**src/rtl/spi_regfile_peripheral_if.sv**
```systemverilog
// SPI pad bundle between an SPI controller (master) and the register-file peripheral (slave).
interface spi_regfile_peripheral_if;
    logic sclk;
    logic mosi;
    logic cs_n;
    logic miso;
    logic miso_oe;

    modport master (output sclk, mosi, cs_n, input miso, miso_oe);
    modport slave  (input sclk, mosi, cs_n, output miso, miso_oe);
endinterface

```
**src/rtl/spi_regfile_peripheral.sv**
```systemverilog
// SPI mode-0 register file: synchronises the pads into m_clk, decodes R/W + address + data frames,
// commits writes on cs_n release and shifts register contents out on MISO for reads.
module spi_regfile_peripheral #(
    parameter int ADDR_W      = 7,
    parameter int DATA_W      = 8,
    parameter int NUM_REGS    = 5,
    parameter int SYNC_STAGES = 2
) (
    input  logic                         m_clk,
    input  logic                         rst,
    spi_regfile_peripheral_if.slave      spi,
    output logic [NUM_REGS*DATA_W-1:0]   regs_o,
    output logic                         wr_strobe,
    output logic [ADDR_W-1:0]            wr_addr
);
    localparam int FRAME_W = 1 + ADDR_W + DATA_W;
    localparam int CNT_W   = $clog2(FRAME_W + 2);
    localparam logic [CNT_W-1:0] CNT_CMD   = CNT_W'(1 + ADDR_W);
    localparam logic [CNT_W-1:0] CNT_FRAME = CNT_W'(FRAME_W);
    localparam logic [CNT_W-1:0] CNT_SAT   = CNT_W'(FRAME_W + 1);

    typedef enum logic [2:0] {IDLE, CMD, WDATA, RDATA, OVER} state_e;

    logic [SYNC_STAGES-1:0] sclk_sync_q, sclk_sync_d, mosi_sync_q, mosi_sync_d, cs_sync_q, cs_sync_d;
    logic [SYNC_STAGES:0]   vld_pipe_q, vld_pipe_d;
    logic                   sclk_prev_q, sclk_prev_d, cs_prev_q, cs_prev_d;
    state_e                 state_q, state_d;
    logic [CNT_W-1:0]       cnt_q, cnt_d;
    logic [FRAME_W-1:0]     shreg_q, shreg_d;
    logic [DATA_W-1:0]      rd_q, rd_d;
    logic                   miso_q, miso_d, miso_oe_q, miso_oe_d, wr_strobe_q, wr_strobe_d;
    logic [ADDR_W-1:0]      wr_addr_q, wr_addr_d;
    logic [NUM_REGS-1:0][DATA_W-1:0] regs_q, regs_d;

    logic sclk_s, mosi_s, cs_s, armed;
    logic sclk_rise, sclk_fall, cs_rise, cs_fall;
    logic [ADDR_W-1:0] fr_addr;

    assign sclk_s  = sclk_sync_q[SYNC_STAGES-1];
    assign mosi_s  = mosi_sync_q[SYNC_STAGES-1];
    assign cs_s    = cs_sync_q[SYNC_STAGES-1];
    // Edges are only trusted once the synchronisers and delayed copies hold real pad values,
    // so a cs_n held low across reset release does not look like a fresh frame start.
    assign armed     = vld_pipe_q[SYNC_STAGES];
    assign sclk_rise = armed & sclk_s & ~sclk_prev_q;
    assign sclk_fall = armed & ~sclk_s & sclk_prev_q;
    assign cs_rise   = armed & cs_s & ~cs_prev_q;
    assign cs_fall   = armed & ~cs_s & cs_prev_q;
    assign fr_addr   = shreg_q[DATA_W +: ADDR_W];

    always_comb begin
        sclk_sync_d = {sclk_sync_q[SYNC_STAGES-2:0], spi.sclk};
        mosi_sync_d = {mosi_sync_q[SYNC_STAGES-2:0], spi.mosi};
        cs_sync_d   = {cs_sync_q[SYNC_STAGES-2:0], spi.cs_n};
        vld_pipe_d  = {vld_pipe_q[SYNC_STAGES-1:0], 1'b1};
        sclk_prev_d = sclk_s;
        cs_prev_d   = cs_s;
    end

    always_comb begin
        state_d     = state_q;
        cnt_d       = cnt_q;
        shreg_d     = shreg_q;
        rd_d        = rd_q;
        miso_d      = miso_q;
        miso_oe_d   = miso_oe_q;
        wr_strobe_d = 1'b0;
        wr_addr_d   = wr_addr_q;
        regs_d      = regs_q;

        if (cs_rise) begin
            // A same-cycle sclk edge is dropped: the frame is judged on the count so far.
            if (state_q != IDLE && shreg_q[FRAME_W-1] && cnt_q == CNT_FRAME) begin
                for (int k = 0; k < NUM_REGS; k++) begin
                    if (fr_addr == ADDR_W'(k)) begin
                        regs_d[k]   = shreg_q[DATA_W-1:0];
                        wr_strobe_d = 1'b1;
                        wr_addr_d   = fr_addr;
                    end
                end
            end
            state_d   = IDLE;
            miso_d    = 1'b0;
            miso_oe_d = 1'b0;
        end else if (cs_fall) begin
            state_d   = CMD;
            cnt_d     = '0;
            shreg_d   = '0;
            miso_oe_d = 1'b1;
        end else if (sclk_rise && state_q != IDLE) begin
            if (cnt_q != CNT_SAT) cnt_d = cnt_q + 1'b1;
            if (state_q != OVER) shreg_d = {shreg_q[FRAME_W-2:0], mosi_s};
            case (state_q)
                CMD: begin
                    if (cnt_d == CNT_CMD) begin
                        if (shreg_d[ADDR_W]) begin
                            state_d = WDATA;
                        end else begin
                            state_d = RDATA;
                            rd_d    = '0;
                            for (int k = 0; k < NUM_REGS; k++)
                                if (shreg_d[ADDR_W-1:0] == ADDR_W'(k)) rd_d = regs_q[k];
                        end
                    end
                end
                WDATA, RDATA: if (cnt_d == CNT_FRAME) state_d = OVER;
                default: ;
            endcase
        end else if (sclk_fall && state_q == RDATA) begin
            miso_d = rd_q[DATA_W-1];
            rd_d   = {rd_q[DATA_W-2:0], 1'b0};
        end
    end

    always_ff @(posedge m_clk or posedge rst) begin
        if (rst) begin
            sclk_sync_q <= '0;
            mosi_sync_q <= '0;
            cs_sync_q   <= '1;
            vld_pipe_q  <= '0;
            sclk_prev_q <= 1'b0;
            cs_prev_q   <= 1'b1;
            state_q     <= IDLE;
            cnt_q       <= '0;
            shreg_q     <= '0;
            rd_q        <= '0;
            miso_q      <= 1'b0;
            miso_oe_q   <= 1'b0;
            wr_strobe_q <= 1'b0;
            wr_addr_q   <= '0;
            regs_q      <= '0;
        end else begin
            sclk_sync_q <= sclk_sync_d;
            mosi_sync_q <= mosi_sync_d;
            cs_sync_q   <= cs_sync_d;
            vld_pipe_q  <= vld_pipe_d;
            sclk_prev_q <= sclk_prev_d;
            cs_prev_q   <= cs_prev_d;
            state_q     <= state_d;
            cnt_q       <= cnt_d;
            shreg_q     <= shreg_d;
            rd_q        <= rd_d;
            miso_q      <= miso_d;
            miso_oe_q   <= miso_oe_d;
            wr_strobe_q <= wr_strobe_d;
            wr_addr_q   <= wr_addr_d;
            regs_q      <= regs_d;
        end
    end

    assign spi.miso    = miso_q;
    assign spi.miso_oe = miso_oe_q;
    assign regs_o      = regs_q;
    assign wr_strobe   = wr_strobe_q;
    assign wr_addr     = wr_addr_q;
endmodule

```
**src/flat_wrapper.sv**
```systemverilog
// flat-port wrapper written by rule: the top's interface ports become plain ports
module spi_regfile_peripheral_flat 
#(
    parameter int ADDR_W      = 7,
    parameter int DATA_W      = 8,
    parameter int NUM_REGS    = 5,
    parameter int SYNC_STAGES = 2
)
  (m_clk, rst, regs_o, wr_strobe, wr_addr, spi_sclk, spi_mosi, spi_cs_n, spi_miso, spi_miso_oe);
  spi_regfile_peripheral_if spi_i ();
  input  logic m_clk;
  input  logic rst;
  output logic [NUM_REGS*DATA_W-1:0] regs_o;
  output logic wr_strobe;
  output logic [ADDR_W-1:0] wr_addr;
  input wire logic [$bits(spi_i.sclk)-1:0] spi_sclk;
  input wire logic [$bits(spi_i.mosi)-1:0] spi_mosi;
  input wire logic [$bits(spi_i.cs_n)-1:0] spi_cs_n;
  output wire logic [$bits(spi_i.miso)-1:0] spi_miso;
  output wire logic [$bits(spi_i.miso_oe)-1:0] spi_miso_oe;
  assign spi_i.sclk = spi_sclk;
  assign spi_i.mosi = spi_mosi;
  assign spi_i.cs_n = spi_cs_n;
  assign spi_miso = spi_i.miso;
  assign spi_miso_oe = spi_i.miso_oe;
  spi_regfile_peripheral #(.ADDR_W(ADDR_W), .DATA_W(DATA_W), .NUM_REGS(NUM_REGS), .SYNC_STAGES(SYNC_STAGES)) u_core (.m_clk(m_clk), .rst(rst), .spi(spi_i), .regs_o(regs_o), .wr_strobe(wr_strobe), .wr_addr(wr_addr));
endmodule
```
**config.mk**
```make
export PLATFORM = ihp-sg13g2
export DESIGN_NAME = spi_regfile_peripheral_flat
export DESIGN_NICKNAME = d
export VERILOG_FILES = /design/src/rtl/spi_regfile_peripheral_if.sv /design/src/rtl/spi_regfile_peripheral.sv /design/src/flat_wrapper.sv
export SDC_FILE = /design/constraint.sdc
export NUM_CORES = 1
export LEC_CHECK = 0
export ABC_AREA = 1
export BUFFER_PORTS_ARGS = -buffer_cell sg13g2_buf_2
export CAP_MARGIN = 30
export CORE_ASPECT_RATIO = 1.5
export CORE_UTILIZATION = 36
export CTS_CLUSTER_SIZE = 5
export DETAILED_ROUTE_END_ITERATION = 6
export GPL_TIMING_DRIVEN = 0
export PLACE_DENSITY_LB_ADDON = 0.3
export SETUP_SLACK_MARGIN = 0.5
export SLEW_MARGIN = 20
export SYNTH_ARGS = -nofsm -noshare
export SYNTH_HDL_FRONTEND = slang
export SYNTH_SLANG_ARGS = --single-unit
```
**constraint.sdc**
```tcl
create_clock -name m_clk -period 2.1 [get_ports m_clk]
set_clock_uncertainty 0.2 [all_clocks]
set_input_delay 0.21 -clock m_clk [delete_from_list [all_inputs] [get_ports m_clk]]
set_output_delay 0.21 -clock m_clk [all_outputs]
set_load 0.01 [all_outputs]
```
Yosys cells after proc, flatten, opt, wreduce, memory -nomap -nowiden
Index checks and enable logic that the tools add are counted.
W data, S select, Z words.
Storage, ports and cells
  output and inout bits: 50
  logic and storage cells: 132
  register bits after elaboration: 93
  input bits: 5
Operators by class
  reduce and logical (&&, ||, !) cells: 27
  equal/unequal tests: 23
  mux-type cells: 47
  bitwise logic cells: 14
  add/sub/neg operators: 1
Operators by type and width (number)
  $mux W16: 6
  $mux W8: 10
  $mux W7: 5
  $mux W5: 6
  $eq A7 B2 Y1 const B: 4
  $reduce_and A3 Y1: 8
  $mux W3: 5
  $eq A7 B1 Y1 const B: 2
  $eq A7 B3 Y1 const B: 2
  $logic_not A7 Y1: 2
  $mux W1: 14
  $eq A5 B5 Y1 const B: 2
  $reduce_bool A3 Y1: 3
  $and A1 B1 Y1: 8
  $ne A4 B1 Y1 const B: 2
  $reduce_bool A2 Y1: 4
  $eq A3 B2 Y1 const B: 2
  $ne A2 B2 Y1 const B: 3
  $not A1 Y1: 6
  $pmux W3 S2: 1
  $reduce_and A6 Y1: 1
  $add A5 B1 Y5 const B: 1
  $eq A5 B4 Y1 const B: 1
  $ne A5 B5 Y1 const B: 1
  9 further kinds: 13

Logic depth before layout (Yosys ltp)
Gate-level depths: netlist (run 1).
  depth after elaboration: 16
  mapped depth: 15
  mapped depth without buffers: 14

Worst setup path after synthesis (run 1)
No wires, ideal clock.
  kind: reg2reg
  start point: reg u_core.state_q[2]
  end point: reg u_core.rd_q[0]
  slack: 0.677 ns
  library setup time: 0.117 ns
  arrival time: 1.107 ns
  stages on the path, launching flop included: 15
  cell sequence: dfrbpq_1 > inv_4 > nor3_2 > buf_8 > nand2_2 > nand2_2 > nor2b_2 > buf_8 > buf_8 > nand4_1 > nand2_1 > nor2b_1 > nand2_1 > nand2_1 > nand2_1
On the way
  word-level cells in the longest chain between the ends: 15
Ends and longest elaborated chain
  start: declaration: RTL line spi_regfile_peripheral.sv:27  | state_e state_q, state_d;
  start signal: assignment: RTL line spi_regfile_peripheral.sv:139  | state_q <= state_d;
  $ne A3 B3 Y1: RTL line spi_regfile_peripheral.sv:92  | if (state_q != OVER) shreg_d = {shreg_q[FRAME_W-2:0], mosi_s};
  $mux W16: RTL line spi_regfile_peripheral.sv:92
  $mux W16: RTL line spi_regfile_peripheral.sv:90  | end else if (sclk_rise && state_q != IDLE) begin
  $mux W16: RTL line spi_regfile_peripheral.sv:85  | end else if (cs_fall) begin
  $mux W16: RTL line spi_regfile_peripheral.sv:71  | if (cs_rise) begin
  $logic_not A7 Y1: RTL line spi_regfile_peripheral.sv:102  | if (shreg_d[ADDR_W-1:0] == ADDR_W'(k)) rd_d = regs_q[k];
  $mux W8 (5 in series): RTL line spi_regfile_peripheral.sv:102
  $mux W8: RTL line spi_regfile_peripheral.sv:96  | if (shreg_d[ADDR_W]) begin
  $mux W8: RTL line spi_regfile_peripheral.sv:95  | if (cnt_d == CNT_CMD) begin
  $mux W8: RTL line spi_regfile_peripheral.sv:93  | case (state_q)
  $mux W8: RTL line spi_regfile_peripheral.sv:90
  end signal: assignment: RTL line spi_regfile_peripheral.sv:142  | rd_q <= rd_d;
  end: declaration: RTL line spi_regfile_peripheral.sv:30  | logic [DATA_W-1:0] rd_q, rd_d;
Several ways; a longest one is shown, not always the timed one. The select of a mux whose other input is x is not followed.
A chain may end at the register's enable or synchronous reset.

Final worst setup path (run 1)
  start point: reg u_core.state_q[0]
  end point: reg u_core.shreg_q[4]
On the way
  word-level cells in the longest chain between the ends: 7
Ends and longest elaborated chain
  $ne A3 B3 Y1: RTL line spi_regfile_peripheral.sv:92
  $mux W16: RTL line spi_regfile_peripheral.sv:92
  $mux W16: RTL line spi_regfile_peripheral.sv:90
  $mux W16: RTL line spi_regfile_peripheral.sv:85
  $mux W16: RTL line spi_regfile_peripheral.sv:71
  $mux W16: RTL line spi_regfile_peripheral.sv:90
  $mux W16: RTL line spi_regfile_peripheral.sv:85
  end signal: assignment: RTL line spi_regfile_peripheral.sv:141  | shreg_q <= shreg_d;
  end: declaration: RTL line spi_regfile_peripheral.sv:29  | logic [FRAME_W-1:0] shreg_q, shreg_d;
Several ways; a longest one is shown, not always the timed one. The select of a mux whose other input is x is not followed.

==> impl_results.md, run 1 <==
* Avg WL per Cell at around 27 um
* Post-DP HPWL at 13.02 mm
* CTS buffer count at 17
* First-pass GRT wire length at approximately 28 mm
* Post-layout nets at 685
* Final setup vio count at 0
* Worst path top cell family by delay: buffers and inverters
* Number of antenna diodes at 0
* Setup Slack @ Placement at -0.1369 ns
* Final ANT Viol Nets at 0
* Clock share of power at 0.294
* IO Count at 55
* FF+latch count, synth at 93
* Most frequent cell on the critical path: buf_1
* Most frequent cell after synthesis: nand2_1
* Vias at 4,206
* Critical path arrival at approximately 1.7 ns
* Initial antenna violation count at 0
* Switching share of power at 0.2181
* Hold slack at 0.004403 ns
* Routed WL at 18.52 mm
* Initial Util at 0.3664
* Peak Freq at 0.5721 GHz
* Worst skew pair latency at 0.29 ns
* Power share of the combinational group at 0.243
* RePlAce Congestion at 0.4830
* Die Area at 34,570 um2
* Syn avg cell area at 15.99 um2
* Fraction of layout cells with a size suffix above 1 at 0.2996
* Reg-to-Reg Start: u_core.state_q[0]$_DFFE_PP0P_
* Worst min path class: reg2reg
* GRT overflow at 0
* Max stage delay on crit path at ~0.20 ns
* Mapped Cells at roughly 510
* Setup CP Type: reg2reg
* Design area at 10,760 um2
* Crit end category: flop
* Leakage at ~790 nW
* Vias in the first global route at slightly above 4,000
* Largest net degree at the start of global routing at 17
* # H-tree levels at 4
* Net Sw Power at ~1.2 mW
* R2R depth at 18
* Cells taking the most area after synthesis: dfrbpq_1, nand2_1, o21ai_1
* Post-synth top area share at 0.5599
* Post-synthesis net count at between 500 and 600
* Fin crit share at 0.8323
* Gr usage total at 0.07313
* Int Pwr at 4.462 mW
* Die height at 219.1 um
* Reg2Reg Setup Slack at ~0.35 ns
* CORE AREA at 22,210 um2
* Synth warn at 1
* RSZ-0062 raised after global routing: true
* Well Taps at 0
* CP bufs+invs at 14
* DRC at 0
* Vias/cell at 6.176
* Post-synth cell types at 28
* Post-synth top cells: nand2_1, dfrbpq_1, o21ai_1
* Iter 0 DRT Violations at 365
* Synth-to-layout area growth at 32.26%
* IO Port Bufs at 54
* CP endpoint: u_core.shreg_q[4]$_DFFE_PP0P_
* Sequential power share at 0.464
* Clock transition at the registers of the reported paths at 0.03 ns
* Die width at 157.8 um
* Row count at 48
* Drt first pass iters at 5
* Max-slew headroom at 0.8945
* Failing checks: max-fanout violations
* CP max-delay cell: dfrbpq_2
* Placed cell area at between 8000 and 9000 um2
* Crit start category: flop
* Status: finished, violations left
* Worst r2r dst: u_core.shreg_q[4]$_DFFE_PP0P_
* Min Tclk post-route at ~1.7 ns
* Setup ws final at ~0.35 ns
* CP required at 2.06 ns
* Clock Sinks at 93
* CP Max Fanout at 4
* Sequential share of the synthesized area at 0.5599
* PwrDens at between 500 and 600 nW/um2
* Fillers at 1,290
* Crit path cell chain: inv_2 -> nand3_1 -> buf_4 -> buf_16 -> nand2_2 -> nand2_2 -> buf_1 -> buf_2 -> buf_1 -> buf_1 -> buf_1 -> buf_2 -> buf_1 -> buf_1 -> buf_1 -> buf_1 -> buf_1 -> o21ai_1
* Crit path depth at 18
* CTS tree: built
* Mapped cell area at 8138 um2
* Hold Vio Cnt, Final at 0
* Root Driver: buf_8
* Ys flop type: dfrbpq_1
* Clock Path Buffers at 2
* Post-synth top area cell: dfrbpq_1
* Max-cap violations at 0
* Peak VDD IR at about 0.015 V
* Max Slew Vio Count at 0
* Max-fanout violation count at 1
* Worst-margin pin slew at 0.2644 ns
* Critical path startpoint: u_core.state_q[0]$_DFFE_PP0P_
through the flow:
stage	TNS (ns)	total power [mW]	util	std cells
3_5_place_dp	-0.8886	3.462	0.3993	596
5_1_grt	0	5.912	0.4846	681
4_1_cts	0	5.634	0.4710	665
3_3_place_gp	0	3.408	0.3886	563
2_1_floorplan	0	3.247	-	509
6_report	0	5.708	0.4846	681
placed cells by master, fill, tap and decap left out, types with 8 or more instances in the layout:
cell           instances
buf_1                 67
buf_16                23
buf_2                 70
buf_4                 12
buf_8                 10
dfrbpq_1              86
dlygate4sd3_1          8
inv_1                 34
inv_2                 10
nand2_1              108
nand2_2               33
nand3_1               21
nand4_1               20
nor2_1                24
nor2_2                17
nor2b_1               14
nor2b_2               11
o21ai_1               72
worst register-to-register path, stage delays in order (launching register included):
cell and delay, ns:
dfrbpq_2 0.20, inv_2 0.03, nand3_1 0.08, buf_4 0.10, buf_16 0.08, nand2_2 0.03
nand2_2 0.06, buf_1 0.08, buf_2 0.07, buf_1 0.07, buf_1 0.06, buf_1 0.06
buf_2 0.07, buf_1 0.07, buf_1 0.07, buf_1 0.07, buf_1 0.07, buf_1 0.07
o21ai_1 0.07
repair_timing:
item	4_1_cts	5_1_grt
hold buffers	8	0
pin swaps	29	35
endpoints found under the hold margin	8	0
gates resized for setup	72	40
endpoints found under the setup margin	61	58
setup buffers	41	16
gates cloned	0	0
metal layers:
metal / global-route usage / share of wire / up-vias / routed length (um)
Metal1: - / - / 2081 / -
Metal2: 0.1960 / 0.53 / 1891 / 9850
Metal3: 0.1021 / 0.38 / 225 / 7071
Metal4: 0.003434 / 0.082 / 9 / 1518
Metal5: 0 / 0.0042 / - / 78
final cells by class:
type                       count  area, um2  share of cell area
sequential                    93       4569              0.4245
multi-input combinational    352       3213              0.2986
timing repair buffer         152       1600              0.1487
clock buffer                  17      749.3             0.06962
buffer                        21      355.6             0.03304
inverter                      42      252.2             0.02343
clock inverter                 3      16.33            0.001517
tie                            1      7.258           0.0006743
power groups by stage:
stage / Sequential [mW] / Clock (mW) / Combinational (mW)
detailed placement: 2.66 / 0 / 0.801
CTS: 2.64 / 1.71 / 1.29
finish: 2.65 / 1.68 / 1.39
global placement: 2.66 / 0 / 0.747
global route: 2.66 / 1.77 / 1.48
floorplan: 2.65 / 0 / 0.598
cell families after synthesis:
family,after synthesis,share of synthesized area
buffers and inverters,63,0.06555
AOI/OAI and AO/OA,82,0.09253
and+or+nand+nor,268,0.2767
muxes,2,0.004459
DFF,93,0.5599
other,1,0.0008919
worst min path at each step:
stage / start / depth (start not counted) / endpoint / slack, ns
2_1_floorplan: u_core.cs_sync_q[0]$_DFF_PP1_ / 0 / u_core.cs_sync_q[1]$_DFF_PP1_ / -0.02
6_report: u_core.sclk_sync_q[1]$_DFF_PP0_ / 0 / u_core.sclk_prev_q$_DFF_PP0_ / 0.004
3_3_place_gp: u_core.vld_pipe_q[0]$_DFF_PP0_ / 0 / u_core.vld_pipe_q[1]$_DFF_PP0_ / -0.02
3_5_place_dp: u_core.cs_sync_q[0]$_DFF_PP1_ / 0 / u_core.cs_sync_q[1]$_DFF_PP1_ / -0.02
4_1_cts: u_core.sclk_sync_q[1]$_DFF_PP0_ / 0 / u_core.sclk_prev_q$_DFF_PP0_ / 0.007
5_1_grt: u_core.sclk_sync_q[1]$_DFF_PP0_ / 0 / u_core.sclk_prev_q$_DFF_PP0_ / 0.02
flip-flops by register name, indices dropped and copies added (netlist names), 3 cells and up:
name and count:
u_core.cnt_q 5, u_core.rd_q 8, u_core.regs_o 40, u_core.shreg_q 16, u_core.state_q 3, u_core.vld_pipe_q 3, u_core.wr_addr 7
Power figures use the tool's default switching activity.
==> run 2, diff against run 1 <==
--- a/config.mk
+++ b/config.mk
@@ -5,7 +5,7 @@
 export SDC_FILE = /design/constraint.sdc
 export NUM_CORES = 1
 export LEC_CHECK = 0
-export ABC_AREA = 1
+export ABC_AREA = 0
 export BUFFER_PORTS_ARGS = -buffer_cell sg13g2_buf_2
 export CAP_MARGIN = 30
 export CORE_ASPECT_RATIO = 1.5
==> constraint.sdc (replaced) <==
create_clock -name m_clk -period 1.6 [get_ports m_clk]
set_clock_uncertainty 0.2 [all_clocks]
set_input_delay 0.16 -clock m_clk [delete_from_list [all_inputs] [get_ports m_clk]]
set_output_delay 0.16 -clock m_clk [all_outputs]
set_load 0.01 [all_outputs]
==> impl_results.md, run 2 <==
* Status: finished, violations left
* Failing checks: max-fanout violations, negative setup slack
* Footprint of the multi-input gates at 2878 um2 (-10%)
* Placed instance count at 464 (-22%)
* Synth-to-layout area growth at 39.08%
* Ys flop type: dfrbpq_1
* R2R depth at 12 (-6)
* Fillers at 1,139 (-12%)
* Crit start category: flop
* First-pass GRT wire length at 26.37 mm (-6.1%)
* Vias/cell at 6.442 (+4.3%)
* Min-Delay Endpoint: u_core.cs_prev_q$_DFF_PP1_
* Gr usage total at 0.07257 (-0.0005541)
* CP max-delay cell: or4_1
* Drt first pass iters at 4 (-1)
* Row count at 46 (-4.2%)
* Die height at 213.3 um (-2.6%)
* Routed WL at 16.97 mm (-8.4%)
* Setup TNS at -7.457 ns (-7.457 ns)
* Synth warn at 1 (unchanged)
* RePlAce Congestion at 0.4865 (+0.72%)
* Most frequent cell on the critical path: buf_1
* Min Tclk post-route at 1.832 ns (+0.08438 ns)
* RSZ-0062 raised after global routing: true
* Max FFs per register at 40 (unchanged)
* Peak Freq at 0.5458 GHz (-4.6%)
* CTS buffer count at 17 (unchanged)
* Max-cap violations at 0 (unchanged)
* Post-DP HPWL at 12.10 mm (-7.0%)
* Die width at 153.9 um (-2.5%)
* Clock Path Buffers at 2 (unchanged)
* FF+latch count, synth at 93 (unchanged)
* Setup CP Type: reg2reg
* Crit path cell chain: buf_8 -> buf_16 -> nand3b_1 -> or4_1 -> nor4_2 -> nand3b_1 -> buf_1 -> buf_1 -> buf_1 -> buf_1 -> buf_2 -> mux2_1
* Iter 0 DRT Violations at 231 (-37%)
* Sequential share of the synthesized area at 0.5969 (+0.03707)
* Cells taking the most area after synthesis: dfrbpq_1, mux2_1, a221oi_1
* Reg2Reg Setup Slack at -0.23 ns (-0.58 ns)
* Fin crit share at 1.145 (+0.3128)
* CTS tree: built
* Worst min path class: reg2reg
* Critical path arrival at 1.81 ns (+0.10 ns)
* Most frequent cell after synthesis: dfrbpq_1
* Flip-flop and latch area at 4561 um2 (-0.16%)
* IO Count at 55 (unchanged)
* Final ANT Viol Nets at 0 (unchanged)
* Worst skew pair latency at 0.30 ns (about the same)
* Mapped Cells at 379 (-26%)
* Vias at 3,646 (-13%)
* Max stage delay on crit path at 0.24 ns (+0.04 ns)
* Avg WL per Cell at 29.98 um (+10%)
* Final setup vio count at 66 (+66)
* Fin cells at 566 (-17%)
* Most common cell after layout, fill and taps aside: dfrbpq_1
* Initial Util at 0.3703 (+0.003848)
* DRC at 0 (unchanged)
* Worst hold path depth at 0 (unchanged)
* IO Port Bufs at 54 (unchanged)
* Post-synth top area share at 0.5969 (+0.03707)
* Peak VDD IR at 0.006514 V (-58%)
* Initial antenna violation count at 0 (unchanged)
* CORE AREA at 20,620 um2 (-7.2%)
* Max-slew headroom at 0.8985 (+0.003976)
* Leakage at 709.7 nW (-10%)
* Well Taps at 0 (unchanged)
* GRT overflow at 0 (unchanged)
* Max-fanout violation count at 1 (unchanged)
* # H-tree levels at 4 (unchanged)
* Vias in the first global route at 3,669 (-9.0%)
* Syn avg cell area at 20.14 um2 (+26%)
* Setup ws final at -0.2323 ns (-0.5844 ns)
* CP required at 1.58 ns (-0.48 ns)
* Crit end category: flop
* Worst r2r dst: u_core.regs_o[12]$_DFFE_PP0P_
* Mapped cell area at 7633 um2 (-6.2%)
* Die Area at 32,830 um2 (-5.0%)
* Post-synth cell types at 31 (+11%)
* Post-synthesis net count at 384 (-25%)
* Hold Vio Cnt, Final at 0 (unchanged)
* PwrDens at 547.0 nW/um2 (+3.1%)
* HP Start: u_core.cs_sync_q[1]$_DFF_PP1_
* CP Max Fanout at 2 (-2)
* Clock transition at the registers of the reported paths at 0.03 ns (about the same)
* Post-layout nets at 558 (-19%)
* Worst-margin pin slew at 0.2544 ns (-0.009970 ns)
* Root Driver: buf_8
* Max Slew Vio Count at 0 (unchanged)
* Largest net degree at the start of global routing at 17 (unchanged)
* Fraction of layout cells with a size suffix above 1 at 0.2898 (-0.009807)
* Clock Sinks at 93 (unchanged)
* Post-synth top area cell: dfrbpq_1
* Post-synth top cells: dfrbpq_1, mux2_1, inv_1
* Number of antenna diodes at 0 (unchanged)
* Commonest cells after routing, fill and taps aside: dfrbpq_1, buf_2, buf_1
* Reg-to-Reg Start: u_core.vld_pipe_q[2]$_DFF_PP0_
run 2: cell count changes after synthesis, moves of 11 or more:
cell | previous run | this run
a221oi_1 | 0 | 20
a21oi_1 | 8 | 19
nand2_1 | 135 | 15
o21ai_1 | 72 | 12
and2_1 | 2 | 13
mux2_1 | 2 | 43
nor2b_1 | 22 | 8
a22oi_1 | 0 | 26
nand4_1 | 20 | 1
nand3_1 | 21 | 5
run 2: layout make-up:
| class | count | share of cell area |
|---|---|---|
| Sequential cell | 93 | 0.4297 |
| Multi-Input combinational cell | 235 | 0.2711 |
| Timing Repair Buffer | 155 | 0.1748 |
| Clock buffer | 29 | 0.07879 |
| Buffer | 19 | 0.02700 |
| Inverter | 31 | 0.01641 |
| Clock inverter | 3 | 0.001538 |
| Tie cell | 1 | 0.0006836 |
run 2: power by group:
group          switching, mW  internal [mW]
Combinational          0.155          0.154
Sequential            0.0181           3.18
Clock                  0.717           1.59
Total                  0.891           4.92
run 2: worst max path at each step:
stage / from / end / slack [ns]
floorplan: u_core.vld_pipe_q[2]$_DFF_PP0_ / u_core.regs_o[11]$_DFFE_PP0P_ / 0.01
global placement: u_core.vld_pipe_q[2]$_DFF_PP0_ / u_core.regs_o[11]$_DFFE_PP0P_ / -0.35
detailed placement: u_core.vld_pipe_q[2]$_DFF_PP0_ / u_core.regs_o[13]$_DFFE_PP0P_ / -0.74
CTS: u_core.vld_pipe_q[2]$_DFF_PP0_ / u_core.regs_o[12]$_DFFE_PP0P_ / -0.18
global route: u_core.vld_pipe_q[2]$_DFF_PP0_ / u_core.regs_o[12]$_DFFE_PP0P_ / -0.28
finish: u_core.vld_pipe_q[2]$_DFF_PP0_ / u_core.regs_o[12]$_DFFE_PP0P_ / -0.23
run 2: worst max-delay path, delay by kind of cell (launching register included):
| family | cells | cell delay, ns |
|---|---|---|
| simple gates | 4 | 0.68 |
| mux | 1 | 0.12 |
| flops | 1 | 0.18 |
| buf+inv | 7 | 0.53 |
run 2: routing by layer:
metal	wire length [um]	track usage	vias up
Metal1	-	-	1801
Metal2	9303	0.1990	1688
Metal3	6624	0.1004	152
Metal4	1001	0.003199	5
Metal5	36	0	-
run 2: cells by family after synthesis:
| group | Yosys count | share of synthesized area |
|---|---|---|
| AND/OR/NAND/NOR | 112 | 0.1367 |
| flip-flops | 93 | 0.5969 |
| AO/OA/AOI/OAI | 79 | 0.1152 |
| buffers and inverters | 50 | 0.04612 |
| multiplexers | 43 | 0.1022 |
| XOR/XNOR | 1 | 0.001902 |
| other | 1 | 0.0009509 |
run 2: what timing repair did:
item | CTS | global route
resized for setup | 61 | 22
hold buffers | 8 | 0
setup endpoints to repair | 82 | 82
hold endpoints to repair | 8 | 0
pin swaps | 22 | 18
setup buffers | 51 | 11
run 2: through the flow:
step	utilization	hold slack (ns)	instance area (um2)	total power [mW]	worst slack [ns]
after floorplan	-	-0.01642	7789	3.354	0.01027
after global placement	0.4016	-0.01621	8279	3.404	-0.3501
after detailed placement	0.4125	-0.01578	8504	3.425	-0.7372
after CTS	0.5026	0.04127	10360	5.841	-0.1838
after global routing	0.5150	0.05262	10620	5.967	-0.2847
final	0.5150	0.04180	10620	5.807	-0.2323
==> run 3, diff against run 2 <==
--- a/config.mk
+++ b/config.mk
@@ -9,7 +9,7 @@
 export BUFFER_PORTS_ARGS = -buffer_cell sg13g2_buf_2
 export CAP_MARGIN = 30
 export CORE_ASPECT_RATIO = 1.5
-export CORE_UTILIZATION = 36
+export CORE_UTILIZATION = 45
 export CTS_CLUSTER_SIZE = 5
 export DETAILED_ROUTE_END_ITERATION = 6
 export GPL_TIMING_DRIVEN = 0
==> impl_results.md, run 3 (same netlist as run 2, synthesis figures left out) <==
* Reg-to-Reg Start: u_core.vld_pipe_q[2]$_DFF_PP0_
* Metal4 routed WL at 1.483 mm (+48%)
* Initial Util at 0.4643 (+0.09403)
* Fillers at 746 (-35%)
* Vias in the first global route at 3,641 (-0.76%)
* Max FFs per register at 40 (unchanged)
* Die height at 194.5 um (-8.8%)
* Iter 0 DRT Violations at 243 (+5.2%)
* Worst skew pair latency at 0.30 ns (about the same)
* CP required at 1.57 ns (about the same)
* Number of antenna diodes at 0 (unchanged)
* First-pass GRT wire length at 26.02 mm (-1.3%)
* Max stage delay on crit path at 0.19 ns (-0.05 ns)
* Metal3 wire len at 6.644 mm (+0.30%)
* Initial antenna violation count at 0 (unchanged)
* DRC at 0 (unchanged)
* Routed WL at 17.28 mm (+1.9%)
* Max-slew headroom at 0.8926 (-0.005916)
* Clock share of power at 0.396 (about the same)
* Die Area at 27,490 um2 (-16%)
* Final ANT Viol Nets at 0 (unchanged)
* Final setup vio count at 73 (+11%)
* Peak VDD IR at 0.008021 V (+23%)
* Well Taps at 0 (unchanged)
* CP max-delay cell: dfrbpq_2
* RePlAce Congestion at 0.4980 (+2.4%)
* Synth-to-layout area growth at 39.60%
* Failing checks: max-fanout violations, negative setup slack
* Gr usage total at 0.08475 (+0.01218)
* Crit end category: flop
* Int Pwr at 4.886 mW (-0.59%)
* Sequential power share at 0.553 (+0.003)
* Critical path startpoint: u_core.vld_pipe_q[2]$_DFF_PP0_
* Crit path cell chain: buf_8 -> buf_16 -> buf_8 -> buf_16 -> buf_16 -> nand3b_1 -> buf_4 -> buf_8 -> nor2_2 -> buf_2 -> nand3b_1 -> nor3_1 -> a21oi_1 -> nor2_1
* Metal2 usage in global routing at 0.2233 (+0.02431)
* # H-tree levels at 4 (unchanged)
* PwrDens at 542.4 nW/um2 (-0.83%)
* CORE AREA at 16,440 um2 (-20%)
* Clock Sinks at 93 (unchanged)
* Die width at 141.3 um (-8.2%)
* Setup ws final at -0.1847 ns (+0.04758 ns)
* Clock Path Buffers at 2 (unchanged)
* GRT busiest layer: Metal2
* Critical path arrival at 1.76 ns (-0.05 ns)
* Setup CP Type: reg2reg
* Vias at 3,822 (+4.8%)
* Worst r2r dst: u_core.cnt_q[1]$_DFFE_PP0P_
* Reg2Reg Setup Slack at -0.18 ns (+0.05 ns)
* Commonest cells after routing, fill and taps aside: dfrbpq_1, buf_1, buf_2
* Worst-margin pin slew at 0.2693 ns (+0.01483 ns)
* CP bufs+invs at 8 (+1)
* Core Util, Final at 0.6482 (+0.1332)
* Clock transition at the registers of the reported paths at 0.03 ns (about the same)
* Most common cell after layout, fill and taps aside: dfrbpq_1
* Grt Metal4 use at 0.006797 (+0.003598)
* Leakage at 461.2 nW (-35%)
* RSZ-0062 raised after global routing: true
* Worst hold path depth at 0 (unchanged)
* Fraction of layout cells with a size suffix above 1 at 0.2947 (+0.004984)
* Row count at 41 (-11%)
* Max-fanout violation count at 1 (unchanged)
* IO Count at 55 (unchanged)
* Switching share of power at 0.1546 (+0.001162)
* Worst min path class: reg2reg
* Worst path top cell family by delay: buffers and inverters
* Hold Vio Cnt, Final at 0 (unchanged)
* CP endpoint: u_core.cnt_q[1]$_DFFE_PP0P_
* Peak Freq at 0.5603 GHz (+2.7%)
* Net Sw Power at 0.8936 mW (+0.29%)
* CTS buffer count at 17 (unchanged)
* Vias/cell at 6.705 (+4.1%)
* Post-layout nets at 564 (+1.1%)
* IO Port Bufs at 54 (unchanged)
* Metal3 Resource Use GR at 0.1194 (+0.01909)
* CP Max Fanout at 7 (+5)
* Setup Slack @ Placement at -0.7009 ns (+0.03630 ns)
* Crit start category: flop
* Total power at 5.780 mW (-0.46%)
* Drt first pass iters at 4 (unchanged)
* CTS tree: built
* Post-DP HPWL at 11.59 mm (-4.2%)
* Max-cap violations at 0 (unchanged)
* Crit path depth at 14 (+2)
* R2R depth at 14 (+2)
* Avg WL per Cell at 30.32 um (+1.2%)
* Max Slew Vio Count at 0 (unchanged)
* Fin crit share at 1.115 (-0.02974)
* Power share of the combinational group at 0.051 (-0.002)
* Largest net degree at the start of global routing at 17 (unchanged)
* Routed Metal2 length at 9.096 mm (-2.2%)
* GRT overflow at 0 (unchanged)
* Status: finished, violations left
* Root Driver: buf_8
* Min Tclk post-route at 1.785 ns (-0.04758 ns)
-- run 3: area by class of cell --
type,instances,area (um2),share of cell area
buffer,19,295.7,0.02775
clock buffer,27,821.9,0.07713
clock inverter,3,16.33,0.001532
inverter,31,174.2,0.01635
multi-input combinational,235,2901,0.2723
sequential,93,4565,0.4284
tie,1,7.258,0.0006811
timing repair buffer,161,1874,0.1759
-- run 3: how the worst min path moves through the flow --
stage / start / to
final: u_core.vld_pipe_q[1]$_DFF_PP0_ / u_core.vld_pipe_q[2]$_DFF_PP0_
after floorplan: u_core.cs_sync_q[0]$_DFF_PP1_ / u_core.cs_sync_q[1]$_DFF_PP1_
after detailed placement: u_core.sclk_sync_q[0]$_DFF_PP0_ / u_core.sclk_sync_q[1]$_DFF_PP0_
after global placement: u_core.vld_pipe_q[1]$_DFF_PP0_ / u_core.vld_pipe_q[2]$_DFF_PP0_
after global routing: u_core.vld_pipe_q[1]$_DFF_PP0_ / u_core.vld_pipe_q[2]$_DFF_PP0_
after CTS: u_core.vld_pipe_q[1]$_DFF_PP0_ / u_core.vld_pipe_q[2]$_DFF_PP0_
-- run 3: power groups by stage --
stage	registers [mW]	logic [mW]	clock network (mW)
finish	3.20	0.294	2.29
global placement	3.22	0.179	0
floorplan	3.22	0.136	0
CTS	3.20	0.251	2.31
global route	3.20	0.315	2.40
detailed placement	3.22	0.199	0
-- run 3: timing repair --
| item | CTS | global route |
|---|---|---|
| endpoints found under the setup margin | 98 | 90 |
| setup buffers | 50 | 17 |
| endpoints found under the hold margin | 7 | 0 |
| gates resized for setup | 63 | 27 |
| pin swaps | 24 | 30 |
| hold buffers | 7 | 0 |
-- run 3: through the flow --
step,cell area (um2),hold WS [ns],instances,setup TNS (ns)
2_1_floorplan,7789,-0.01642,379,0
3_3_place_gp,8279,-0.01624,433,-8.491
3_5_place_dp,8519,-0.01578,466,-25.76
4_1_cts,10280,0.002550,553,-3.445
5_1_grt,10660,0.02702,570,-11.49
6_report,10660,0.009683,570,-6.841
-- run 3: per-layer routing --
metal / vias up / share of wire
Metal1: 1808 / -
Metal2: 1764 / 0.53
Metal3: 243 / 0.38
Metal4: 7 / 0.086
Metal5: - / 0.0034
